## config.mk

```make
export PLATFORM = asap7
export DESIGN_NAME = aer_readout_ctrl_flat
export DESIGN_NICKNAME = d
export VERILOG_FILES = /design/src/rtl/arbiter_pkg.sv /design/src/rtl/aer_readout_ctrl_if.sv /design/src/rtl/aer_sync_fifo.sv /design/src/rtl/aer_readout_ctrl.sv /design/src/flat_wrapper.sv
export SDC_FILE = /design/constraint.sdc
export NUM_CORES = 1
export LEC_CHECK = 0
export BUFFER_PORTS_ARGS = -buffer_cell BUFx2_ASAP7_75t_R
export CAP_MARGIN = 30
export CORE_MARGIN = 1
export CORE_UTILIZATION = 35
export CORNER = BC
export CTS_CLUSTER_DIAMETER = 30
export DETAILED_ROUTE_END_ITERATION = 7
export GPL_ROUTABILITY_DRIVEN = 0
export PLACE_DENSITY = 0.58
export SYNTH_ARGS = -nofsm -noshare
export SYNTH_HDL_FRONTEND = slang
export SYNTH_SLANG_ARGS = --single-unit
```

## constraint.sdc

```tcl
# times in ps, capacitances in fF
create_clock -name clk_i -period 190 [get_ports clk_i]
set_input_delay 38 -clock clk_i [delete_from_list [all_inputs] [get_ports clk_i]]
set_output_delay 38 -clock clk_i [all_outputs]
set_load 2 [all_outputs]
```

## src/rtl/arbiter_pkg.sv

```systemverilog
// +-------------------------------------------------------------------------+
// | arbiter_pkg : shared AER arbiter types and readout-controller defaults  |
// | rev 1.0                                                                 |
// +-------------------------------------------------------------------------+
`default_nettype none

package arbiter_pkg;

    localparam int X_W   = 8;
    localparam int Y_W   = 8;
    localparam int TS_W  = 15;
    localparam int WIDTH = X_W + Y_W + TS_W + 1;

    typedef struct packed {
        logic [X_W-1:0]  x_add;
        logic [Y_W-1:0]  y_add;
        logic [TS_W-1:0] timestamp;
        logic            polarity;
    } event_t;

    typedef enum logic [1:0] {
        RD_IDLE,
        RD_RUN,
        RD_THROTTLE,
        RD_DRAIN
    } readout_state_t;

    localparam int RD_DEPTH_DEF        = 16;
    localparam int RD_AFULL_MARGIN_DEF = 2;

endpackage

`default_nettype wire

```

## src/rtl/aer_readout_ctrl_if.sv

```systemverilog
// +-------------------------------------------------------------------------+
// | aer_readout_ctrl_if : arbiter-side and link-side handshake bundle       |
// | rev 1.0                                                                 |
// +-------------------------------------------------------------------------+
`default_nettype none

interface aer_readout_ctrl_if;
    import arbiter_pkg::*;

    logic             arb_enable_o;
    logic             evt_valid_i;
    logic [WIDTH-1:0] evt_data_i;
    logic [WIDTH-1:0] m_data_o;
    logic             m_valid_o;
    logic             m_ready_i;

    modport slave (
        input  evt_valid_i,
        input  evt_data_i,
        input  m_ready_i,
        output arb_enable_o,
        output m_data_o,
        output m_valid_o
    );

    modport master (
        output evt_valid_i,
        output evt_data_i,
        output m_ready_i,
        input  arb_enable_o,
        input  m_data_o,
        input  m_valid_o
    );

endinterface

`default_nettype wire

```

## src/rtl/aer_sync_fifo.sv

```systemverilog
// +-------------------------------------------------------------------------+
// | aer_sync_fifo : single-clock FIFO with registered head word, no policy  |
// | rev 1.0                                                                 |
// +-------------------------------------------------------------------------+
`default_nettype none

module aer_sync_fifo #(
    parameter  int DEPTH = 16,
    parameter  int WIDTH = 32,
    localparam int AW    = $clog2(DEPTH)
) (
    input  wire logic             clk_i,
    input  wire logic             reset_i,
    input  wire logic             push_i,
    input  wire logic [WIDTH-1:0] data_i,
    input  wire logic             pop_i,
    output logic                  full_o,
    output logic                  empty_o,
    output logic [AW:0]           level_o,
    output logic [WIDTH-1:0]      head_o
);

    logic [WIDTH-1:0] r_mem [DEPTH];
    logic [AW-1:0]    r_wr_ptr;
    logic [AW-1:0]    r_rd_ptr;
    logic [AW:0]      r_level;
    logic [WIDTH-1:0] r_head;

    logic             w_do_pop;
    logic             w_do_push;
    logic [AW-1:0]    w_rd_next;

    assign full_o    = (r_level == (AW+1)'(DEPTH));
    assign empty_o   = (r_level == '0);
    assign level_o   = r_level;
    assign head_o    = r_head;

    // A full FIFO may still accept a word when the head leaves in the same cycle.
    assign w_do_pop  = pop_i & ~empty_o;
    assign w_do_push = push_i & (~full_o | w_do_pop);
    assign w_rd_next = r_rd_ptr + 1'b1;

    always_ff @(posedge clk_i) begin
        if (w_do_push) begin
            r_mem[r_wr_ptr] <= data_i;
        end
    end

    always_ff @(posedge clk_i or negedge reset_i) begin
        if (!reset_i) begin
            r_wr_ptr <= '0;
            r_rd_ptr <= '0;
            r_level  <= '0;
            r_head   <= '0;
        end else begin
            if (w_do_push) begin
                r_wr_ptr <= r_wr_ptr + 1'b1;
            end
            if (w_do_pop) begin
                r_rd_ptr <= w_rd_next;
            end
            if (w_do_push && !w_do_pop) begin
                r_level <= r_level + 1'b1;
            end else if (w_do_pop && !w_do_push) begin
                r_level <= r_level - 1'b1;
            end
            // Head always mirrors the entry at the post-edge read pointer.
            if (w_do_pop) begin
                if (r_level > (AW+1)'(1)) begin
                    r_head <= r_mem[w_rd_next];
                end else if (w_do_push) begin
                    r_head <= data_i;
                end
            end else if (empty_o && w_do_push) begin
                r_head <= data_i;
            end
        end
    end

endmodule

`default_nettype wire

```

## src/rtl/aer_readout_ctrl.sv

```systemverilog
// +-------------------------------------------------------------------------+
// | aer_readout_ctrl : gates the AER arbiter, buffers events, drains to link|
// | Optional macro AER_DROP_CNT_EN adds the saturating drop_cnt_o counter.  |
// | rev 1.0                                                                 |
// +-------------------------------------------------------------------------+
`default_nettype none

module aer_readout_ctrl
    import arbiter_pkg::*;
#(
    parameter  int DEPTH        = RD_DEPTH_DEF,
    parameter  int AFULL_MARGIN = RD_AFULL_MARGIN_DEF,
    parameter  int RESUME_LEVEL = DEPTH / 2,
    localparam int LW           = $clog2(DEPTH) + 1
) (
    input  wire logic         clk_i,
    input  wire logic         reset_i,
    input  wire logic         run_i,
    aer_readout_ctrl_if.slave bus,
    output logic [LW-1:0]     level_o,
    output logic              overflow_o,
    output logic              busy_o
`ifdef AER_DROP_CNT_EN
    ,
    output logic [15:0]       drop_cnt_o
`endif
);

    localparam logic [1:0]    c_st_idle     = RD_IDLE;
    localparam logic [1:0]    c_st_run      = RD_RUN;
    localparam logic [1:0]    c_st_throttle = RD_THROTTLE;
    localparam logic [1:0]    c_st_drain    = RD_DRAIN;

    localparam logic [LW-1:0] c_afull_lvl   = LW'(DEPTH - AFULL_MARGIN);
    localparam logic [LW-1:0] c_resume_lvl  = LW'(RESUME_LEVEL);

    logic [1:0]    r_state;
    logic [1:0]    w_state_nxt;
    logic          r_overflow;

    logic          w_full;
    logic          w_empty;
    logic [LW-1:0] w_level;
    logic          w_pop;
    logic          w_drop;
    logic          w_clear;

    aer_sync_fifo #(
        .DEPTH (DEPTH),
        .WIDTH (WIDTH)
    ) u_fifo (
        .clk_i   (clk_i),
        .reset_i (reset_i),
        .push_i  (bus.evt_valid_i),
        .data_i  (bus.evt_data_i),
        .pop_i   (w_pop),
        .full_o  (w_full),
        .empty_o (w_empty),
        .level_o (w_level),
        .head_o  (bus.m_data_o)
    );

    assign w_pop            = ~w_empty & bus.m_ready_i;
    assign w_drop           = bus.evt_valid_i & w_full & ~w_pop;
    assign w_clear          = (r_state == c_st_idle) & run_i;

    assign bus.m_valid_o    = ~w_empty;
    assign bus.arb_enable_o = (r_state == c_st_run);
    assign busy_o           = (r_state != c_st_idle);
    assign level_o          = w_level;
    assign overflow_o       = r_overflow;

    // Dropping run_i always wins over the throttle/resume thresholds.
    always_comb begin
        w_state_nxt = r_state;
        case (r_state)
            c_st_idle: begin
                if (run_i) w_state_nxt = c_st_run;
            end
            c_st_run: begin
                if (!run_i)                     w_state_nxt = c_st_drain;
                else if (w_level >= c_afull_lvl) w_state_nxt = c_st_throttle;
            end
            c_st_throttle: begin
                if (!run_i)                      w_state_nxt = c_st_drain;
                else if (w_level <= c_resume_lvl) w_state_nxt = c_st_run;
            end
            c_st_drain: begin
                if (w_empty && !bus.evt_valid_i) w_state_nxt = c_st_idle;
            end
            default: w_state_nxt = c_st_idle;
        endcase
    end

    always_ff @(posedge clk_i or negedge reset_i) begin
        if (!reset_i) begin
            r_state    <= c_st_idle;
            r_overflow <= 1'b0;
        end else begin
            r_state <= w_state_nxt;
            if (w_clear) begin
                r_overflow <= w_drop;
            end else if (w_drop) begin
                r_overflow <= 1'b1;
            end
        end
    end

`ifdef AER_DROP_CNT_EN
    logic [15:0] r_drop_cnt;

    assign drop_cnt_o = r_drop_cnt;

    always_ff @(posedge clk_i or negedge reset_i) begin
        if (!reset_i) begin
            r_drop_cnt <= '0;
        end else if (w_clear) begin
            r_drop_cnt <= {15'd0, w_drop};
        end else if (w_drop && (r_drop_cnt != 16'hFFFF)) begin
            r_drop_cnt <= r_drop_cnt + 16'd1;
        end
    end
`endif

endmodule

`default_nettype wire

```

## src/flat_wrapper.sv

```systemverilog
// flat-port wrapper written by rule: the top's interface ports become plain ports
module aer_readout_ctrl_flat import arbiter_pkg::*;
#(
    parameter  int DEPTH        = RD_DEPTH_DEF,
    parameter  int AFULL_MARGIN = RD_AFULL_MARGIN_DEF,
    parameter  int RESUME_LEVEL = DEPTH / 2,
    localparam int LW           = $clog2(DEPTH) + 1
)
  (clk_i, reset_i, run_i, level_o, overflow_o, busy_o, bus_evt_valid_i, bus_evt_data_i, bus_m_ready_i, bus_arb_enable_o, bus_m_data_o, bus_m_valid_o);
  aer_readout_ctrl_if bus_i ();
  input  wire logic clk_i;
  input  wire logic reset_i;
  input  wire logic run_i;
  output logic [LW-1:0] level_o;
  output logic overflow_o;
  output logic busy_o;
  input wire logic [$bits(bus_i.evt_valid_i)-1:0] bus_evt_valid_i;
  input wire logic [$bits(bus_i.evt_data_i)-1:0] bus_evt_data_i;
  input wire logic [$bits(bus_i.m_ready_i)-1:0] bus_m_ready_i;
  output wire logic [$bits(bus_i.arb_enable_o)-1:0] bus_arb_enable_o;
  output wire logic [$bits(bus_i.m_data_o)-1:0] bus_m_data_o;
  output wire logic [$bits(bus_i.m_valid_o)-1:0] bus_m_valid_o;
  assign bus_i.evt_valid_i = bus_evt_valid_i;
  assign bus_i.evt_data_i = bus_evt_data_i;
  assign bus_i.m_ready_i = bus_m_ready_i;
  assign bus_arb_enable_o = bus_i.arb_enable_o;
  assign bus_m_data_o = bus_i.m_data_o;
  assign bus_m_valid_o = bus_i.m_valid_o;
  aer_readout_ctrl #(.DEPTH(DEPTH), .AFULL_MARGIN(AFULL_MARGIN), .RESUME_LEVEL(RESUME_LEVEL)) u_core (.clk_i(clk_i), .reset_i(reset_i), .run_i(run_i), .bus(bus_i), .level_o(level_o), .overflow_o(overflow_o), .busy_o(busy_o));
endmodule
```

==> results.json, run 1 <==
{
  "ir_worst_vdd_mv": 24.0,
  "clkTransAtPathRegs_ps": 16,
  "cp_slowest_stage_delay_ps": 45,
  "core_sq_um": 1050,
  "cts_tree": "built",
  "num_rows": 120,
  "synth.cells.most_frequent": "AO21x1, DFFHQNx1, NOR2x1",
  "synth_top_area_share": 0.403,
  "worst_r2r_endpoint": "u_core.u_fifo.r_mem[10][20]",
  "postSynthAreaPerCell_sq_um": 0.139,
  "dr.first_iter.drc_count": 818,
  "drc_errors": 0,
  "setup_viol": 577,
  "fin_nets": 3117,
  "n_antenna_cell": 0,
  "synth_xor_area_frac": 0.00437,
  "die-area_sq_um": 1190,
  "grt_pass1_wl_mm": 15.0,
  "grt_max_degree": 51,
  "insertion_delay_ps": 81,
  "final-seq-area_sq_um": 167,
  "final_max_slew_viol_count": 0,
  "worstMarginPinSlew_ps": 87.0,
  "worstPathRequired_ps": 257,
  "ys_top_cells_by_area": "DFFHQNx1, AO21x1, NOR2x1",
  "synth_comb_area_leader": "compound AO/OA/AOI/OAI gates",
  "yosysTopAreaCell": "DFFHQNx1",
  "worstSetupPathType": "flip-flop to flip-flop",
  "die_width_microns": 34.5,
  "grt_usage": 0.102,
  "multiInputGateArea_sq_um": 209,
  "yosys.area_share.simple": 0.176,
  "worstPathArrival_ps": 313,
  "worstSetupStartpoint": "u_core.u_fifo.level_o[3]",
  "path_delay_family": "buffers and inverters",
  "worstSetupStartpointType": "flip-flop",
  "synth-seq-area-share": 0.452,
  "worst_slack_ps": -56.2,
  "synth_seq_cells": 560,
  "slowest_stage": "DFFASRHQNx1",
  "synth_most_common_cell": "AO21x1",
  "cellPowerDensity_nw_per_um2": 60800,
  "final_util": 0.464,
  "start_util": 0.352,
  "max_cap_violations": 0,
  "areaGrowthSynthToFinish_pct": 31.9,
  "status": "finished, violations left",
  "synth_flop_cell": "DFFHQNx1",
  "violations": "negative setup slack",
  "via_per_inst": 8.23,
  "min_path_type": "input pin to async pin",
  "reg2regPathDepth": 9,
  "fin_crit_ps": 246,
  "ys_types": 40,
  "clockBufferDepth": 3,
  "end_kind": "flip-flop",
  "async_flop_share": 0.0857,
  "wl_mm": 10.8,
  "hold_viol": 0,
  "io_buffers": 77,
  "grt-ovfl-total": 0,
  "dr.pass1.iters": 4,
  "cts_sinks": 560,
  "grt_pass1_vias": 24474,
  "clock_skew_ps": 12.9,
  "final.fill_count": 4677,
  "antenna_left": 0,
  "numCtsBuffers": 30,
  "synth_cells": 2661,
  "die_y_microns": 34.5,
  "syn-cell-area_sq_um": 371,
  "cts_root_buf": "BUFx8",
  "synth_compound_area_frac": 0.296,
  "rr_startpoint": "u_core.u_fifo.level_o[3]",
  "path_cells": "BUFx3 -> AND4x2 -> AOI211x1 -> BUFx3 -> AND4x2 -> BUFx12f -> BUFx12f -> NOR2x2 -> AO21x1",
  "num_vias": 28017,
  "ys_warn_count": 1,
  "max_freq_ghz": 4.06,
  "path_max_fanout": 7,
  "synth_fa_ha_area_frac": 0,
  "wl_per_cell_microns": 3.17,
  "rsz0062_at_grt": "true",
  "r2r_slack_ps": -56,
  "ioPinCount": 78,
  "place_ws_ps": -33.6,
  "layout-drive-gt1-share": 0.495,
  "fin_crit_sh": 1.30,
  "hpwlAfterDp_mm": 6.46,
  "h-tree-depth": 1,
  "slew_headroom": 0.728,
  "p_leak_nw": 339,
  "path_buf_inv": 4
}
==> routing by layer <==
| layer | routed length, microns | up-vias | part of all wire | global-route usage |
|---|---|---|---|---|
| M7 | 0 | - | 0 | 0 |
| M6 | 0 | 0 | 0 | 0 |
| M5 | 234 | 0 | 0.022 | 0.0156 |
| M4 | 1020 | 157 | 0.094 | 0.0170 |
| M3 | 5530 | 1656 | 0.51 | 0.221 |
| M2 | 4000 | 16075 | 0.37 | 0.238 |
| M1 | - | 10129 | - | - |
==> cell type report <==
| class | instances | area share |
|---|---|---|
| clock buffers | 48 | 0.0239 |
| well taps | 301 | 0.0180 |
| flip-flops and latches | 560 | 0.343 |
| repair buffers | 593 | 0.174 |
| clock inverters | 8 | 0.00248 |
| inverters | 86 | 0.00829 |
| multi-input cells | 1761 | 0.427 |
| tie cells | 48 | 0.00430 |
==> power breakdown <==
part           switching, mW  total, mW  internal (mW)  leakage [nW]
Combinational           5.99       15.0           9.00           243
Sequential              2.55       11.4           8.82          83.5
Clock                   1.63       3.37           1.73          12.0
==> sequential cells by signal (all words and copies together) (netlist names) <==
signal and count:
u_core.u_fifo.r_mem 512, u_core.u_fifo.head_o 32, u_core.u_fifo.level_o 5, u_core.u_fifo.r_rd_ptr 4
u_core.u_fifo.r_wr_ptr 4, u_core.r_state 2, u_core.overflow_o 1
==> how the worst max path moves through the flow <==
stage / to / slack [ps] / cells after the start
floorplan: u_core.u_fifo.head_o[0] / -22 / 7
global placement: u_core.u_fifo.head_o[28] / -32 / 8
detailed placement: u_core.u_fifo.head_o[28] / -34 / 8
CTS: bus_m_valid_o / -57 / 5
global route: bus_m_valid_o / -62 / 5
finish: u_core.u_fifo.r_mem[10][20] / -56 / 9
==> layout by cell type (no fill, tap or decap), drive strengths merged <==
| master | instances |
|---|---|
| AND3 | 31 |
| OR2 | 62 |
| OA211 | 31 |
| AND5 | 6 |
| AOI21 | 1 |
| INV | 92 |
| XNOR2 | 10 |
| AO21 | 581 |
| OA21 | 112 |
| AND2 | 84 |
| OAI22 | 1 |
| OR3 | 8 |
| NOR2 | 486 |
| AO221 | 140 |
| AO22 | 60 |
| AOI221 | 32 |
| OR4 | 6 |
| NAND2 | 43 |
| AOI211 | 3 |
| TIEHI | 48 |
| CKINVDC | 2 |
| AND4 | 13 |
| NOR3 | 1 |
| OAI21 | 4 |
| DFFHQN | 512 |
| DFFASRHQN | 48 |
| OA22 | 4 |
| AO222 | 42 |
| BUF | 641 |
==> kinds of logic (layout without fill, tap and decap cells) <==
family / after synthesis / count (layout)
simple gates: 734 / 740
buf+inv: 345 / 735
other cells: 1 / 48
xor+xnor: 10 / 10
flops: 560 / 560
compound gates: 1011 / 1011
==> timing repair <==
item,in CTS,in global routing
pin swaps,31,32
hold buffers,85,0
resized for setup,380,259
endpoints found under the hold margin,501,0
endpoints found under the setup margin,591,601
gates cloned,61,19
setup buffers,68,50
==> worst reg2reg max path, stage by stage, from the launching register on <==
cell	delay, ps
DFFASRHQNx1	45
BUFx3	15
AND4x2	34
AOI211x1	27
BUFx3	22
AND4x2	16
BUFx12f	16
BUFx12f	37
NOR2x2	9
AO21x1	11
==> per-stage QoR <==
step / std cells / area, sq um / setup TNS [ps] / power, mW / hold WS (ps)
after floorplan: 2708 / 409 / -5706 / 22.7 / 21.1
after global placement: 3091 / 421 / -9370 / 24.3 / 34.8
after detailed placement: 3091 / 421 / -9879 / 24.5 / 35.0
after CTS: 3358 / 473 / -15729 / 29.0 / 0.0495
after global routing: 3405 / 489 / -23445 / 30.5 / 0.743
final: 3405 / 489 / -21643 / 29.7 / 3.94
No activity file was read; power rests on OpenSTA's default activity.
==> inputs of run 2 (changes only) <==
- RECOVER_POWER: unset -> 100
==> run 2 against run 1 <==
The run still ends with negative setup slack unresolved; combinational power barely moved; clock skew unchanged; design area barely moved; critical path depth is the same; cell count stayed put; clock-buffer cell count is the same; sequential share of layout area about the same; flip-flop and latch count unchanged; setup slack is the same.
==> results.json, run 2 (synthesis results as in run 1) <==
{
  "status": "finished, violations left",
  "violations": "negative setup slack",
  "m4_length_mm": 1.02,
  "die_width_microns": 34.5,
  "dr.first_iter.drc_count": 818,
  "h-tree-depth": 1,
  "fin_crit_sh": 1.30,
  "n_antenna_cell": 0,
  "holdWs_ps": 4.36,
  "fin_crit_ps": 246,
  "die_y_microns": 34.5,
  "reg2regPathDepth": 9,
  "layout-drive-gt1-share": 0.495,
  "num_vias": 28018,
  "io_buffers": 77,
  "grt_pass1_vias": 24474,
  "insertion_delay_ps": 81,
  "grt-ovfl-total": 0,
  "start_util": 0.352,
  "ir_worst_vdd_mv": 24.0,
  "fin_nets": 3117,
  "num_rows": 120,
  "grt_pass1_wl_mm": 15.0,
  "p_leak_nw": 339,
  "grt_max_degree": 51,
  "route.m3.wl_mm": 5.53,
  "worstSetupPathType": "flip-flop to flip-flop",
  "dr.pass1.iters": 4,
  "hold_viol": 0,
  "max_freq_ghz": 4.06,
  "areaGrowthSynthToFinish_pct": 31.8,
  "m2Wirelength_mm": 4.00,
  "final_max_slew_viol_count": 0,
  "hpwlAfterDp_mm": 6.46,
  "final_cell_mix": "AO21x1, DFFHQNx1, NOR2x2, BUFx3, BUFx6f",
  "cts_sinks": 560,
  "fin_cells": 3405,
  "clock_skew_ps": 12.9,
  "end_kind": "flip-flop",
  "grt_usage": 0.102,
  "largest_reg_flops": 512,
  "ioPinCount": 78,
  "clockBufferDepth": 3,
  "numCtsBuffers": 30,
  "wl_mm": 10.8,
  "min_path_cells": 4,
  "antenna_left": 0,
  "min_path_type": "input pin to flip-flop",
  "final_common_cell": "AO21x1",
  "die-area_sq_um": 1190,
  "cts_tree": "built",
  "core_sq_um": 1050,
  "worst_slack_ps": -56.2,
  "top_register": "u_core.u_fifo.r_mem",
  "wl_per_cell_microns": 3.17,
  "worstMarginPinSlew_ps": 87.0,
  "slew_headroom": 0.728,
  "cellPowerDensity_nw_per_um2": 60800,
  "worstSetupStartpointType": "flip-flop",
  "drc_errors": 0,
  "clkTransAtPathRegs_ps": 16,
  "max_cap_violations": 0,
  "worstPathRequired_ps": 257,
  "via_per_inst": 8.23,
  "rsz0062_at_grt": "true",
  "path_max_fanout": 7,
  "worstPathArrival_ps": 313,
  "dp_cells": 3091,
  "setup_viol": 577,
  "cts_root_buf": "BUFx8"
}
## run 2: changes by cell type in the layout (fill, tap and decap cells not counted)
cell,before,now
BUFx3,154,151
BUFx2,130,133
## run 2: path summary, 6_finish.rpt
kind / from / to / slack [ps]
max in group asynchronous: reset_i / u_core.u_fifo.head_o[7] / 155
max: u_core.u_fifo.level_o[3] / u_core.u_fifo.r_mem[10][20] / -56
max reg2reg: u_core.u_fifo.level_o[3] / u_core.u_fifo.r_mem[10][20] / -56
min: bus_evt_data_i[3] / u_core.u_fifo.r_mem[14][3] / 4
min in group asynchronous: reset_i / u_core.u_fifo.head_o[28] / 7
min reg2reg: u_core.u_fifo.r_mem[11][10] / u_core.u_fifo.r_mem[11][10] / 36
## run 2: layer usage
metal | vias to the layer above | GRT usage | part of all wire
M7 | - | 0 | 0
M6 | 0 | 0 | 0
M5 | 0 | 0.0156 | 0.022
M4 | 157 | 0.0170 | 0.094
M3 | 1656 | 0.221 | 0.51
M2 | 16076 | 0.238 | 0.37
M1 | 10129 | - | -
## run 2: what timing repair did
item | in CTS | in global routing
setup buffers | 68 | 50
endpoints found under the hold margin | 501 | 0
setup endpoints to repair | 591 | 601
gates cloned | 61 | 19
resized for setup | 380 | 259
hold buffers | 85 | 0
pin swaps | 31 | 32
## run 2: cell type report
| type | count | area (sq um) |
|---|---|---|
| well taps | 301 | 8.78 |
| inverters | 86 | 4.05 |
| tie cells | 48 | 2.10 |
| flip-flops and latches | 560 | 167 |
| clock inverters | 8 | 1.21 |
| clock buffers | 48 | 11.7 |
| fillers | 4680 | 565 |
| repair buffers | 593 | 84.8 |
| multi-input cells | 1761 | 209 |
## run 2: critical path: stages, from the launching register on
cell and delay (ps):
DFFASRHQNx1 45, BUFx3 15, AND4x2 34, AOI211x1 27, BUFx3 21, AND4x2 16, BUFx12f 15, BUFx12f 23
NOR2x2 7, AO21x1 11
## run 2: report_power, final
group | switching (mW) | internal, mW | total [mW] | leakage [nW]
logic | 5.99 | 9.00 | 15.0 | 243
clock network | 1.63 | 1.73 | 3.37 | 12.0
registers | 2.55 | 8.82 | 11.4 | 83.5
## run 2: through the flow
step,TNS (ps),total power [mW],setup WS [ps],cell area [sq um],utilization
6_report,-21643,29.7,-56.2,489,0.464
3_3_place_gp,-9370,24.3,-32.1,421,0.400
4_1_cts,-15729,29.0,-57.2,473,0.449
3_5_place_dp,-9879,24.5,-33.6,421,0.400
2_1_floorplan,-5706,22.7,-21.6,409,-
5_1_grt,-23445,30.5,-61.8,489,0.464
==> inputs of run 3 (changes only) <==
- CAP_MARGIN: 30 -> 20
- CORE_UTILIZATION: 35 -> 56
- PLACE_DENSITY: 0.58 -> 0.82
- SLEW_MARGIN: unset -> 40
==> run 3 against run 2 <==
The run still ends with negative setup slack unresolved; combinational power is essentially flat; routed wire length grew 0.64%; via count grew 3.4%; clock-buffer cell count shrank 3; total power grew 0.93%; sequential power is essentially flat; clock power shrank 1%; die area shrank 36%; hold slack lost 0.93 ps; clock skew shrank 0.60 ps; first-iteration DRC count grew 20%; register-to-register slack gained 7 ps; critical path type is now flip-flop to output port; largest cell class unchanged; highest routed layer is now M6.
==> results.json, run 3 (synthesis results as in run 1) <==
{
  "placed_area_sq_um": 421,
  "cp_common_cell": "BUFx6f",
  "dr.first_iter.drc_count": 982,
  "largest_reg_flops": 512,
  "final_max_slew_viol_count": 0,
  "dp_cells": 3036,
  "antenna_left": 0,
  "path_max_fanout": 2,
  "rsz0062_at_grt": "true",
  "h-tree-depth": 1,
  "stdcell_area_sq_um": 482,
  "worstHoldStart": "bus_evt_data_i[0]",
  "m4_length_mm": 1.77,
  "wl_per_cell_microns": 3.29,
  "worstSetupStartpointType": "flip-flop",
  "start_util": 0.569,
  "path_cells": "BUFx3 -> AND5x2 -> BUFx6f -> INVx4 -> BUFx6f",
  "numCtsBuffers": 28,
  "wl_mm": 10.9,
  "worst_r2r_endpoint": "u_core.u_fifo.head_o[23]",
  "grt_max_degree": 43,
  "min_path_cells": 3,
  "end_kind": "output port",
  "max_freq_ghz": 4.13,
  "ioPinCount": 78,
  "grt_pass1_wl_mm": 14.9,
  "num_rows": 94,
  "worst_slack_ps": -52.3,
  "worstPathArrival_ps": 204,
  "cts_sinks": 560,
  "die-area_sq_um": 769,
  "hpwlAfterDp_mm": 6.21,
  "cp_slowest_stage_delay_ps": 45,
  "grt_pass1_vias": 25767,
  "status": "finished, violations left",
  "rr_startpoint": "u_core.u_fifo.r_rd_ptr[1]",
  "clkTransAtPathRegs_ps": 16,
  "r2r_slack_ps": -49,
  "holdWs_ps": 3.43,
  "violations": "negative setup slack",
  "worstMarginPinSlew_ps": 108,
  "worstSetupStartpoint": "u_core.u_fifo.level_o[4]",
  "final_common_cell": "AO21x1",
  "m2Wirelength_mm": 3.07,
  "route.m3.wl_mm": 5.62,
  "grt_usage": 0.154,
  "num_vias": 28963,
  "clockBufferDepth": 3,
  "fin_crit_ps": 242,
  "final-seq-area_sq_um": 167,
  "final_cell_mix": "AO21x1, DFFHQNx1, NOR2x2, BUFx6f, AO221x1",
  "worstSetupPathType": "flip-flop to output port",
  "clock_skew_ps": 12.3,
  "hold_viol": 0,
  "core_sq_um": 651,
  "n_antenna_cell": 0,
  "min_path_type": "input pin to flip-flop",
  "setup_viol": 579,
  "p_leak_nw": 334,
  "drc_errors": 0,
  "fin_nets": 3079,
  "place_ws_ps": -27.5,
  "top_register": "u_core.u_fifo.r_mem",
  "dr.pass1.iters": 5,
  "io_buffers": 77,
  "final_util": 0.740,
  "multiInputGateArea_sq_um": 209,
  "via_per_inst": 8.78,
  "max_cap_violations": 0,
  "cellPowerDensity_nw_per_um2": 62300,
  "slowest_stage": "DFFASRHQNx1",
  "ir_worst_vdd_mv": 20.5,
  "slew_headroom": 0.664,
  "fin_cells": 3299,
  "layout-drive-gt1-share": 0.489,
  "insertion_delay_ps": 80,
  "reg2regPathDepth": 7,
  "areaGrowthSynthToFinish_pct": 30.0,
  "cts_tree": "built",
  "die_width_microns": 27.7,
  "worstPathRequired_ps": 152,
  "grt-ovfl-total": 0,
  "cts_root_buf": "BUFx8",
  "die_y_microns": 27.7,
  "fin_crit_sh": 1.28,
  "final.fill_count": 2223,
  "hold_end": "u_core.u_fifo.r_mem[4][0]"
}
==> run 3: report_power, final <==
group / internal [mW] / switching, mW / leakage [nW]
logic: 8.91 / 6.34 / 239
registers: 8.82 / 2.61 / 83.5
clock network: 1.74 / 1.59 / 11.8
==> run 3: what timing repair did <==
| action | in CTS | in global routing |
|---|---|---|
| resized for setup | 435 | 143 |
| hold buffers | 49 | 2 |
| endpoints found under the hold margin | 471 | 3 |
| cloned | 57 | 10 |
| setup buffers | 72 | 45 |
| pin swaps | 59 | 38 |
| endpoints found under the setup margin | 565 | 590 |
==> run 3: through the flow <==
| step | total power [mW] | TNS [ps] |
|---|---|---|
| 2_1_floorplan | 22.7 | -5706 |
| 3_3_place_gp | 24.2 | -7605 |
| 3_5_place_dp | 24.5 | -9507 |
| 4_1_cts | 29.0 | -12772 |
| 5_1_grt | 30.5 | -19303 |
| 6_report | 30.0 | -18761 |
==> run 3: critical path, delay by kind of cell (launching register included) <==
family,cells,cell delay [ps]
buffers and inverters,4,47
flip-flops,1,45
AND/OR/NAND/NOR,1,31
==> run 3: cell type report <==
type	instances	share of cell area
clock inverter	6	0.00112
inverter	86	0.00838
tie	48	0.00436
multi-input combinational	1761	0.433
clock buffer	45	0.0241
sequential	560	0.348
timing repair buffer	557	0.167
tap	236	0.0143
==> run 3: per-layer routing <==
| layer | vias up | GRT usage | share of wire |
|---|---|---|---|
| M1 | 10048 | - | - |
| M2 | 15697 | 0.335 | 0.28 |
| M3 | 2856 | 0.336 | 0.52 |
| M4 | 354 | 0.0432 | 0.16 |
| M5 | 8 | 0.0319 | 0.035 |
| M6 | 0 | 0.000808 | 0.0011 |
| M7 | - | 0.000364 | 0 |
==> run 3: how the worst max path moves through the flow <==
stage	end	slack, ps	cells past startpoint
3_3_place_gp	u_core.u_fifo.head_o[23]	-23	7
3_5_place_dp	u_core.u_fifo.r_mem[6][13]	-28	9
5_1_grt	bus_m_valid_o	-56	5
2_1_floorplan	u_core.u_fifo.head_o[0]	-22	7
4_1_cts	bus_m_valid_o	-52	5
6_report	bus_m_valid_o	-52	5
